[config.mk]
export PLATFORM = asap7
export DESIGN_NAME = fsm_byte_scan_ctrl
export DESIGN_NICKNAME = d
export VERILOG_FILES = /design/src/rtl/fsm_byte_scan_ctrl.sv
export SDC_FILE = /design/constraint.sdc
export NUM_CORES = 1
export LEC_CHECK = 0
export BUFFER_PORTS_ARGS = -buffer_cell BUFx2_ASAP7_75t_R
export CAP_MARGIN = 25
export CORE_ASPECT_RATIO = 1.1
export CORE_MARGIN = 1.2
export CORE_UTILIZATION = 60
export CORNER = TC
export CTS_CLUSTER_SIZE = 25
export DETAILED_ROUTE_END_ITERATION = 16
export MAX_ROUTING_LAYER = M5
export PLACE_DENSITY = 0.85
export SLEW_MARGIN = 10
export SYNTH_ARGS = -nofsm -noshare
export SYNTH_HDL_FRONTEND = slang
export SYNTH_SLANG_ARGS = --single-unit
[constraint.sdc]
# times in ps, capacitances in fF
create_clock -name clk -period 510 [get_ports clk]
set_input_delay 76.5 -clock clk [delete_from_list [all_inputs] [get_ports clk]]
set_output_delay 76.5 -clock clk [all_outputs]
set_load 10 [all_outputs]
[src/rtl/fsm_byte_scan_ctrl.sv]
// Shifts a parallel message MSB-first through a 4-state Mealy pattern FSM and returns the
// per-bit output mask plus its popcount. Build option: FSM_BYTE_SCAN_CARRY_EN (pattern state carries over).
module fsm_byte_scan_ctrl #(
  parameter int NBITS = 8,
  parameter int CW    = 4
) (
  input  logic             clk,
  input  logic             reset,
  input  logic             in_val,
  output logic             in_rdy,
  input  logic [NBITS-1:0] in_msg,
  output logic             out_val,
  input  logic             out_rdy,
  output logic [NBITS-1:0] out_mask,
  output logic [CW-1:0]    out_cnt,
  output logic [1:0]       pat_state
);

  localparam int IW = $clog2(NBITS);

  typedef enum logic [1:0] {
    CTRL_IDLE = 2'd0,
    CTRL_SCAN = 2'd1,
    CTRL_DONE = 2'd2
  } ctrl_state_e;

  typedef enum logic [1:0] {
    PAT_A = 2'd0,
    PAT_B = 2'd1,
    PAT_C = 2'd2,
    PAT_D = 2'd3
  } pat_state_e;

  ctrl_state_e      r_ctrl;
  pat_state_e       r_pat;
  logic [NBITS-1:0] r_msg;
  logic [NBITS-1:0] r_mask;
  logic [CW-1:0]    r_cnt;
  logic [IW-1:0]    r_idx;

  logic             w_bit;
  pat_state_e       w_pat_nxt;
  logic             w_pat_out;

  assign w_bit = r_msg[r_idx];

  always_comb begin
    // NOTE: defaults before the case so every path assigns both outputs -- no latch.
    w_pat_nxt = r_pat;
    w_pat_out = 1'b0;
    case (r_pat)
      PAT_A: begin
        w_pat_nxt = w_bit ? PAT_B : PAT_A;
        w_pat_out = w_bit;
      end
      PAT_B: begin
        w_pat_nxt = w_bit ? PAT_B : PAT_C;
        w_pat_out = ~w_bit;
      end
      PAT_C: begin
        w_pat_nxt = w_bit ? PAT_D : PAT_A;
        w_pat_out = w_bit;
      end
      PAT_D: begin
        w_pat_nxt = w_bit ? PAT_B : PAT_C;
        w_pat_out = 1'b0;
      end
      default: begin
        w_pat_nxt = PAT_A;
        w_pat_out = 1'b0;
      end
    endcase
  end

  // NOTE: non-blocking assignments only, so every register sees pre-edge values.
  always_ff @(posedge clk) begin
    if (reset) begin
      r_ctrl <= CTRL_IDLE;
      r_pat  <= PAT_A;
      r_msg  <= '0;
      r_mask <= '0;
      r_cnt  <= '0;
      r_idx  <= '0;
    end else begin
      case (r_ctrl)
        CTRL_IDLE: begin
          if (in_val) begin
            r_msg  <= in_msg;
            r_idx  <= IW'(NBITS - 1);
            r_mask <= '0;
            r_cnt  <= '0;
`ifdef FSM_BYTE_SCAN_CARRY_EN
            r_pat  <= r_pat;
`else
            r_pat  <= PAT_A;
`endif
            r_ctrl <= CTRL_SCAN;
          end
        end
        CTRL_SCAN: begin
          r_pat         <= w_pat_nxt;
          r_mask[r_idx] <= w_pat_out;
          r_cnt         <= r_cnt + CW'(w_pat_out);
          if (r_idx == '0) begin
            r_ctrl <= CTRL_DONE;
          end else begin
            r_idx <= r_idx - 1'b1;
          end
        end
        CTRL_DONE: begin
          if (out_rdy) begin
            r_ctrl <= CTRL_IDLE;
          end
        end
        default: r_ctrl <= CTRL_IDLE;
      endcase
    end
  end

  // Handshake flags depend only on registered state and reset, never on in_val/out_rdy.
  assign in_rdy    = (r_ctrl == CTRL_IDLE) && !reset;
  assign out_val   = (r_ctrl == CTRL_DONE) && !reset;
  assign out_mask  = r_mask;
  assign out_cnt   = r_cnt;
  assign pat_state = r_pat;

endmodule

## After elaboration in Yosys (flattened, before gate mapping)

Cells that the tools add are included.

- Add/subtract/negate cells: 2
- Order comparisons: 2
- Equal/unequal tests: 9
- Mux-type cells: 23
- Bitwise operators: 1
- Reduce and logical (&&, ||, !) cells: 14

Operators by type and width:

| kind | number |
|---|---|
| $pmux 8 s2 | 1 |
| $mux 2 | 6 |
| $pmux 2 s3 | 2 |
| $bwmux 8 | 1 |
| $mux 8 | 1 |
| $ne 2x2->1 const B | 4 |
| $pmux 4 s2 | 1 |
| $eq 2x2->1 const B | 3 |
| $mux 3 | 2 |
| $pmux 3 s2 | 1 |
| $reduce_and 3->1 | 2 |
| $add 4x1->4 | 1 |
| $eq 2x1->1 const B | 2 |
| $logic_not 2->1 | 2 |
| $lt 3x4->1 const B | 1 |
| $mux 4 | 1 |
| $pmux 2 s2 | 1 |
| $reduce_and 2->1 | 2 |
| $reduce_or 2->1 | 2 |
| $bmux 1 s3 | 1 |
| $demux 1 s3 | 1 |
| $ge 3x1->1 const B | 1 |
| $logic_and 1x1->1 | 3 |
| $logic_not 3->1 | 1 |
| 6 further kinds | 8 |

- Register bits after elaboration: 27
- Logic and storage cells: 57

## Longest topological paths before layout

Gate-level depths: netlist (run 1).

- Depth in word-level cells: 6
- Mapped depth: 9

## Worst setup path after synthesis (run 1)

OpenSTA, ideal clock, no wires.

- Path kind: register to register
- Start: register r_idx[0]
- End: register r_cnt[3], in the netlist out_cnt[3]
- Arrival: 290.0 ps
- Required time: 489.3 ps
- Slack: 199.2 ps
- Stages on the path, launching flop included: 9
- Buffers on the path: 1
- Clock period less this slack: 310.8 ps
- Path through: DFFHQNx1 -> INVx1 -> AO21x1 -> OA222x2 -> AND4x1 -> AOI21x1 -> BUFx6f -> OR4x1 -> OAI21x1

- Cells in the longest elaborated chain, start to end: 6

Ends and longest elaborated chain:

| what | RTL line | RTL |
|---|---|---|
| start, declared | 39 | `logic [IW-1:0] r_idx;` |
| start signal, assigned | 89 | `r_idx <= IW'(NBITS - 1);` |
| start signal, assigned | 107 | `r_idx <= r_idx - 1'b1;` |
| $bmux 1 s3 * | 45 | `assign w_bit = r_msg[r_idx];` |
| $mux 1 (not written as such) * | 45 |  |
| $not 1->1 | 58 | `w_pat_out = ~w_bit;` |
| $pmux 1 s3 * | 51 | `case (r_pat)` |
| $add 4x1->4 * | 103 | `r_cnt <= r_cnt + CW'(w_pat_out);` |
| $pmux 4 s2 * | 85 | `case (r_ctrl)` |
| end signal, assigned | 103 |  |
| end, declared | 38 | `logic [CW-1:0] r_cnt;` |

Mark *: on every way between the ends. The rest lies on a longest branch, timed or not. The select of a mux whose other input is x is not followed.
A chain may end at the register's enable or synchronous reset.

## Worst setup path after layout (run 1)

- Start: register r_idx[0]
- End: register r_mask[4], in the netlist out_mask[4]

- Cells in the longest elaborated chain, start to end: 6
- Elaborated cells between the ends (all ways): 11
- Classes of those cells: 2 x order compare; 7 x mux; 1 x bitwise; 1 x reduce/logical

Ends and longest elaborated chain:

| what | RTL line | RTL |
|---|---|---|
| $lt 3x4->1 (not written as such) (tied with other cells) | 102 | `r_mask[r_idx] <= w_pat_out;` |
| $logic_and 1x1->1 (not written as such) / $mux 1 (equally long branches) | 102, 45 |  |
| $mux 1 (not written as such) / $not 1->1 (equally long branches) | 102, 58 |  |
| $demux 1 s3 / $pmux 1 s3 (equally long branches) | 102, 51 |  |
| $bwmux 8 * | 102 |  |
| $pmux 8 s2 * | 85 |  |
| end signal, assigned by index | 102 |  |
| end, declared | 37 | `logic [NBITS-1:0] r_mask;` |

Marked as above.

==> impl_metrics.csv, run 1 <==
group,metric,value,unit
sta,skew,4.83,ps
global_routing,grt_usage,8.42,%
routing,drc,0,
yosys,synth_fp_nets,181,
yosys,synth_area_leaders,"DFFHQNx1 37%, AND3x1 5.8%, OR3x1 5.8%",
critical_path,critPathLaunchType,"flop",
critical_path,cp-end-kind,"flop",
place,hpwl,280,um
sta,rsz0062_at_grt,"false",
critical_path,path_cells,"INVx1, AO21x1, OA222x2, AND4x1, AOI21x1, OR5x1, AOI21x1",
clock_network,postCtsSetupBuffers,0,
critical_path,cp.required,546,ps
power,ir_worst_vdd,3.90,mV
sta,tightestPinTransition,159,ps
clock_network,cts.path.max_buffers,2,
clock_network,insertion_delay,51,ps
place,placed_cells,229,
power,power_leakage,19.9,nW
clock_network,cts_buffers,3,
clock_network,cts_sinks,27,
layout,n_antenna_cell,0,
critical_path,crit_top_cell,"AOI21x1",
layout,nets,202,
floorplan,die_area,69.6,um2
global_routing,first_global_vias,1449,
global_routing,grt_max_degree,21,
floorplan,rows,22,
global_routing,grt_pass1_wl,610,um
yosys,yosysTopAreaCell,"DFFHQNx1",
clock_network,post_cts_resized,0,
yosys,syn_area,21.2,um2
yosys,yosysWarningCount,1,
sta,hold_viol_final,0,
layout,area_growth,11.9,%
routing,via_per_inst,6.35,
layout,final_util,71.1,%
clock_network,clk_pin_slew_worst_paths,43,ps
floorplan,core_area,33.4,um2
yosys,synthCells,169,
sta,period_minus_slack,386,ps
power,power_density,5960,mW/mm2
yosys,ys_top_cells_by_count,"27 x DFFHQNx1, 23 x INVx1, 14 x AND3x1, 14 x OR3x1, 11 x NAND2x1",
sta,slew_viol_final,0,
critical_path,crit_path_max_fanout,16,
yosys,ys_ff_latch,27,
clock_network,htree_levels,1,
clock_network,cts-hold-fix-buffers,0,
yosys,synth-main-ff-cell,"DFFHQNx1",
routing,via_count,1480,
global_routing,m3_usage,12.7,%
yosys,async_flop_share,0,%
flow_run,cap_violations,0,
critical_path,cp_slowest_cell,"DFFHQNx1",
routing,first_pass_iters,2,
routing,ant_nets,0,
yosys,synth_top_area_share,37.2,%
floorplan,start_util,63.5,%
floorplan,io_pins,28,
worst_hold_path,hold_path.class,"input port to flop",
sta,fin_tns_setup,0,ps
yosys,syn-mean-instance-area,0.125,um2
critical_path,arrival,422,ps
layout,fillers,175,
clock_network,cts_tree,"built",
sta,timing.hold.ws,49.4,ps
sta,fin_crit_sh,75.7,%
routing,avgRoutedWirePerCell,1.56,um
clock_network,cts_root_buf,"BUFx2",
layout,drive_above_1_share,32.8,%
sta,setup_violations,0,
global_routing,gr-total-overflow,0,
critical_path,cpPeakStageDelay,93,ps
yosys,yosysSeqAreaShare,37.2,%
yosys,synth.most_common_cell,"DFFHQNx1",
outcome,status,"finished, final reports clean",
layout,fin_cells,233,
global_routing,grtUsagem4,1.33,%
routing,wl,364,um
routing,detail_route.iter0.violations,72,
floorplan,die_x,8.07,um
sta,slew-limit-headroom,50.4,%
place,place_congestion,0.513,
sta,max_freq,2590,MHz
yosys,ys_types,26,
critical_path,critical_path_class,"flop to flop",
place,portBuffers,27,
global_routing,top_usage_layer,"M2",
floorplan,die_h,8.63,um
global_routing,grt.m2_usage,14.8,%
==> area by class of cell <==
cell class              count  area, um2  area share, %
flip-flops and latches     27       7.87           33.2
repair buffers             27       1.97           8.30
inverters                  23       1.01           4.24
clock buffers               4      0.292           1.23
well taps                  44       1.28           5.41
multi-input cells         108       11.3           47.6
==> final timing paths <==
kind	slack, ps	endpoint	start	cells after the start
min	49	r_msg[7]	in_msg[7]	2
max reg2reg	124	out_mask[4]	r_idx[0]	7
min reg2reg	61	out_cnt[2]	out_cnt[2]	1
max	124	out_mask[4]	r_idx[0]	7
==> cells by family (layout without fill, tap and decap cells) <==
logic type	Yosys count	after routing	synth area share (%)
and+or+nand+nor	68	68	29.8
buffers and inverters	34	54	9.57
DFF	27	27	37.2
AOI/OAI and AO/OA	40	40	23.5
==> through the flow <==
step	power, mW	cell area (um2)	setup slack [ps]
after floorplan	0.116	21.2	199
after global placement	0.117	23.4	145
after detailed placement	0.118	23.4	136
after CTS	0.141	23.7	128
after global routing	0.146	23.7	112
final	0.141	23.7	124
==> metal layers <==
metal / wire length [um] / vias to the layer above
M1: - / 628
M2: 146 / 762
M3: 180 / 73
M4: 23 / 17
M5: 13 / 0
M6: 0 / 0
M7: 0 / -
==> critical path, delay by kind of cell, from the launching register on <==
kind	cells	cell delay [ps]
buffers and inverters	1	54
AO/OA/AOI/OAI	4	124
flip-flops	1	93
AND/OR/NAND/NOR	2	97
==> report_power, final <==
group | total [mW] | switching, mW | leakage (nW) | internal (mW)
combinational | 0.0407 | 0.0250 | 13.6 | 0.0156
clock | 0.0260 | 0.0179 | 0.273 | 0.00804
sequential | 0.0746 | 0.00628 | 6.01 | 0.0683
==> cell usage in the layout (no fill, tap or decap), types with 4 or more instances in the layout <==
cell type / count
NAND2x1: 11
OA21x2: 8
NOR2x1: 6
AND2x2: 6
OA211x2: 9
AND3x1: 14
DFFHQNx1: 27
OR3x1: 14
OR5x1: 5
INVx1: 23
OR2x2: 4
BUFx2: 31
AOI21x1: 8
OR4x1: 4
AO21x1: 5
==> flip-flops by register name (all words and copies together), names as in the netlist <==
| register | count |
|---|---|
| r_idx | 3 |
| r_msg | 8 |
| out_mask | 8 |
| r_ctrl | 2 |
| out_cnt | 4 |
| pat_state | 2 |
(Power assumes the default switching activity.)
==> run 2: changes to the inputs <==
ABC_AREA = 1   (was not set)
CORE_UTILIZATION = 51   (was 60)
PLACE_DENSITY = 0.77   (was 0.85)
clock period = 320 ps   (was 510 ps; I/O delays follow)
==> run 2 against run 1 <==
- critical path depth is 3 higher
- global-route usage is 0.85 points lower
- worst setup slack worse by 100 ps
- clock power is 62% higher
- routed wire length is 1.1% higher
- count of clock-buffer cells in the layout stayed put
- utilization is 9.9 points lower
- final cell count is 16% higher
- highest routed layer unchanged
- hold slack worse by 38 ps
- largest cell class unchanged
- sequential power is 55% higher
- non-clock buffer count is 5 higher
==> impl_metrics.csv, run 2 <==
group,metric,value,unit
power,ir_worst_vdd,1.81,mV
floorplan,die_h,9.43,um
routing,first_pass_iters,3,
clock_network,cts.path.max_buffers,2,
yosys,ys_types,22,
clock_network,cts-hold-fix-buffers,0,
sta,hold_viol_final,0,
clock_network,cts_sinks,27,
place,place_congestion,0.509,
critical_path,crit_path_max_fanout,7,
critical_path,critical_path_class,"flop to flop",
layout,area_growth,13.9,%
critical_path,cpPeakStageDelay,87,ps
yosys,yosysTopAreaCell,"DFFHQNx1",
clock_network,postCtsSetupBuffers,0,
sta,tightestPinTransition,87.2,ps
global_routing,gr-total-overflow,0,
routing,ant_nets,0,
sta,rsz0062_at_grt,"false",
worst_hold_path,hold_path.class,"input port to flop",
routing,drc,0,
yosys,ys_ff_latch,27,
sta,slew_viol_final,0,
yosys,synth_comb_area_leader,"simple AND/OR/NAND/NOR gates",
clock_network,cts_root_buf,"BUFx2",
global_routing,first_global_vias,1518,
sta,fin_crit_sh,93.7,%
critical_path,rrSetupSlack,20,ps
place,dp_slack,23.7,ps
outcome,status,"finished, final reports clean",
layout,nets,234,
yosys,synth_top_area_share,34.4,%
routing,detail_route.iter0.violations,41,
clock_network,cts_buffers,3,
power,power_density,9020,mW/mm2
clock_network,htree_levels,1,
sta,fin_ws,20.3,ps
yosys,ys_top_cells_by_count,"29 x INVx1, 27 x DFFHQNx1, 26 x NAND2x1, 25 x NOR2x1, 13 x AOI21x1",
critical_path,worstReg2RegEnd,"out_cnt[1]",
clock_network,cts_tree,"built",
layout,final_common_cell,"BUFx2",
sta,setup_violations,0,
clock_network,clk_pin_slew_worst_paths,44,ps
critical_path,crit_top_cell,"NOR2x1",
global_routing,grt_usage,7.57,%
yosys,async_flop_share,0,%
critical_path,critPathLaunchType,"flop",
yosys,synth-simple-area-share,31.3,%
critical_path,arrival,339,ps
power,power_leakage,22.1,nW
place,placed_cell_area,25.8,um2
critical_path,cp.required,360,ps
sta,slew-limit-headroom,72.7,%
floorplan,rows,25,
yosys,synth_xor_area_share,0,%
critical_path,startpoint,"r_idx[2]",
layout,final_cell_mix,"31 x BUFx2, 29 x INVx1, 27 x DFFHQNx1",
yosys,synth_area_leaders,"DFFHQNx1 34%, NAND2x1 9.9%, NOR2x1 9.5%",
floorplan,die_x,8.79,um
power,total_power,235,uW
yosys,syn_area,22.9,um2
place,portBuffers,27,
critical_path,cp-endpoint,"out_cnt[1]",
routing,via_per_inst,5.84,
yosys,yosysSeqAreaShare,34.4,%
yosys,synth-main-ff-cell,"DFFHQNx1",
floorplan,io_pins,28,
critical_path,path_cells,"INVx2, NOR2x1, OAI21x1, OAI21x1, NOR2x1, NAND2x1, NAND3x1, NOR2x1, NOR2x1, NOR2x1",
critical_path,r2r_start,"r_idx[2]",
floorplan,start_util,53.7,%
global_routing,grt_pass1_wl,628,um
floorplan,core_area,42.6,um2
sta,fin_tns_setup,0,ps
routing,via_count,1583,
yosys,syn-mean-instance-area,0.119,um2
global_routing,grt_max_degree,19,
clock_network,post_cts_resized,0,
critical_path,cp_slowest_cell,"DFFHQNx1",
yosys,synth_compound_gate_area_share,22.8,%
yosys,synthCells,193,
layout,drive_above_1_share,28.5,%
layout,final_area,26.1,um2
clock_network,insertion_delay,51,ps
yosys,synth_fp_nets,205,
routing,avgRoutedWirePerCell,1.36,um
place,hpwl,292,um
critical_path,r2r_cells,10,
yosys,synth.most_common_cell,"INVx1",
critical_path,cp_num_buf_inv,1,
critical_path,cp-end-kind,"flop",
sta,skew,4.87,ps
layout,n_antenna_cell,0,
routing,wl,368,um
floorplan,die_area,82.9,um2
sta,max_freq,3340,MHz
sta,period_minus_slack,300,ps
critical_path,worstSetupPathDepth,10,
yosys,yosysWarningCount,1,
yosys,synthAdderAreaFrac,0,%
layout,final_util,61.2,%
critical_path,crit_family,"simple AND/OR/NAND/NOR gates",
flow_run,cap_violations,0,
==> run 2: cell types whose count changed after synthesis, moves of 5 or more <==
cell,change
AND3x1,-5
INVx1,+6
OAI21x1,+9
AOI21x1,+5
OR3x1,-5
OR5x1,-5
NAND2x1,+15
NOR2x1,+19
==> run 2: worst min-delay path by stage <==
stage                           from         end  slack [ps]  depth (start not counted)
final                      in_msg[4]    r_msg[4]          12                          2
after CTS                  in_msg[4]    r_msg[4]          11                          2
after detailed placement  out_cnt[2]  out_cnt[2]          59                          1
after global placement    out_cnt[2]  out_cnt[2]          59                          1
after floorplan           out_cnt[2]  out_cnt[2]          56                          1
after global routing       in_msg[4]    r_msg[4]           8                          2
==> run 2: per-layer routing <==
metal  wire (um)  up-vias  GRT usage, %
M2           146      825          12.7
M6             0        0             -
M5             8        0          1.71
M4            26       16          1.59
M7             0        -             -
M3           186       72          12.0
M1             -      670             -
==> run 2: cells by family (layout without fill, tap and decap cells) <==
group                  Yosys count  after routing
and+or+nand+nor                 78             78
AOI/OAI and AO/OA               47             47
buffers and inverters           41             69
DFF                             27             27
==> run 2: layout make-up <==
class | count | area, um2
Sequential cell | 27 | 7.87
Timing Repair Buffer | 32 | 2.46
Tap cell | 50 | 1.46
Clock buffer | 4 | 0.292
Fill cell | 254 | 16.5
Inverter | 33 | 1.63
Multi-Input combinational cell | 125 | 12.4
==> run 2: power breakdown <==
group	switching [mW]	total (mW)	internal, mW
Combinational	0.0489	0.0772	0.0283
Clock	0.0293	0.0422	0.0128
Sequential	0.00742	0.116	0.108
==> run 2: per-stage QoR <==
step | hold WS, ps | instances
6_report | 11.8 | 271
4_1_cts | 10.7 | 271
3_5_place_dp | 58.9 | 267
2_1_floorplan | 55.9 | 193
3_3_place_gp | 59.1 | 267
5_1_grt | 8.43 | 271
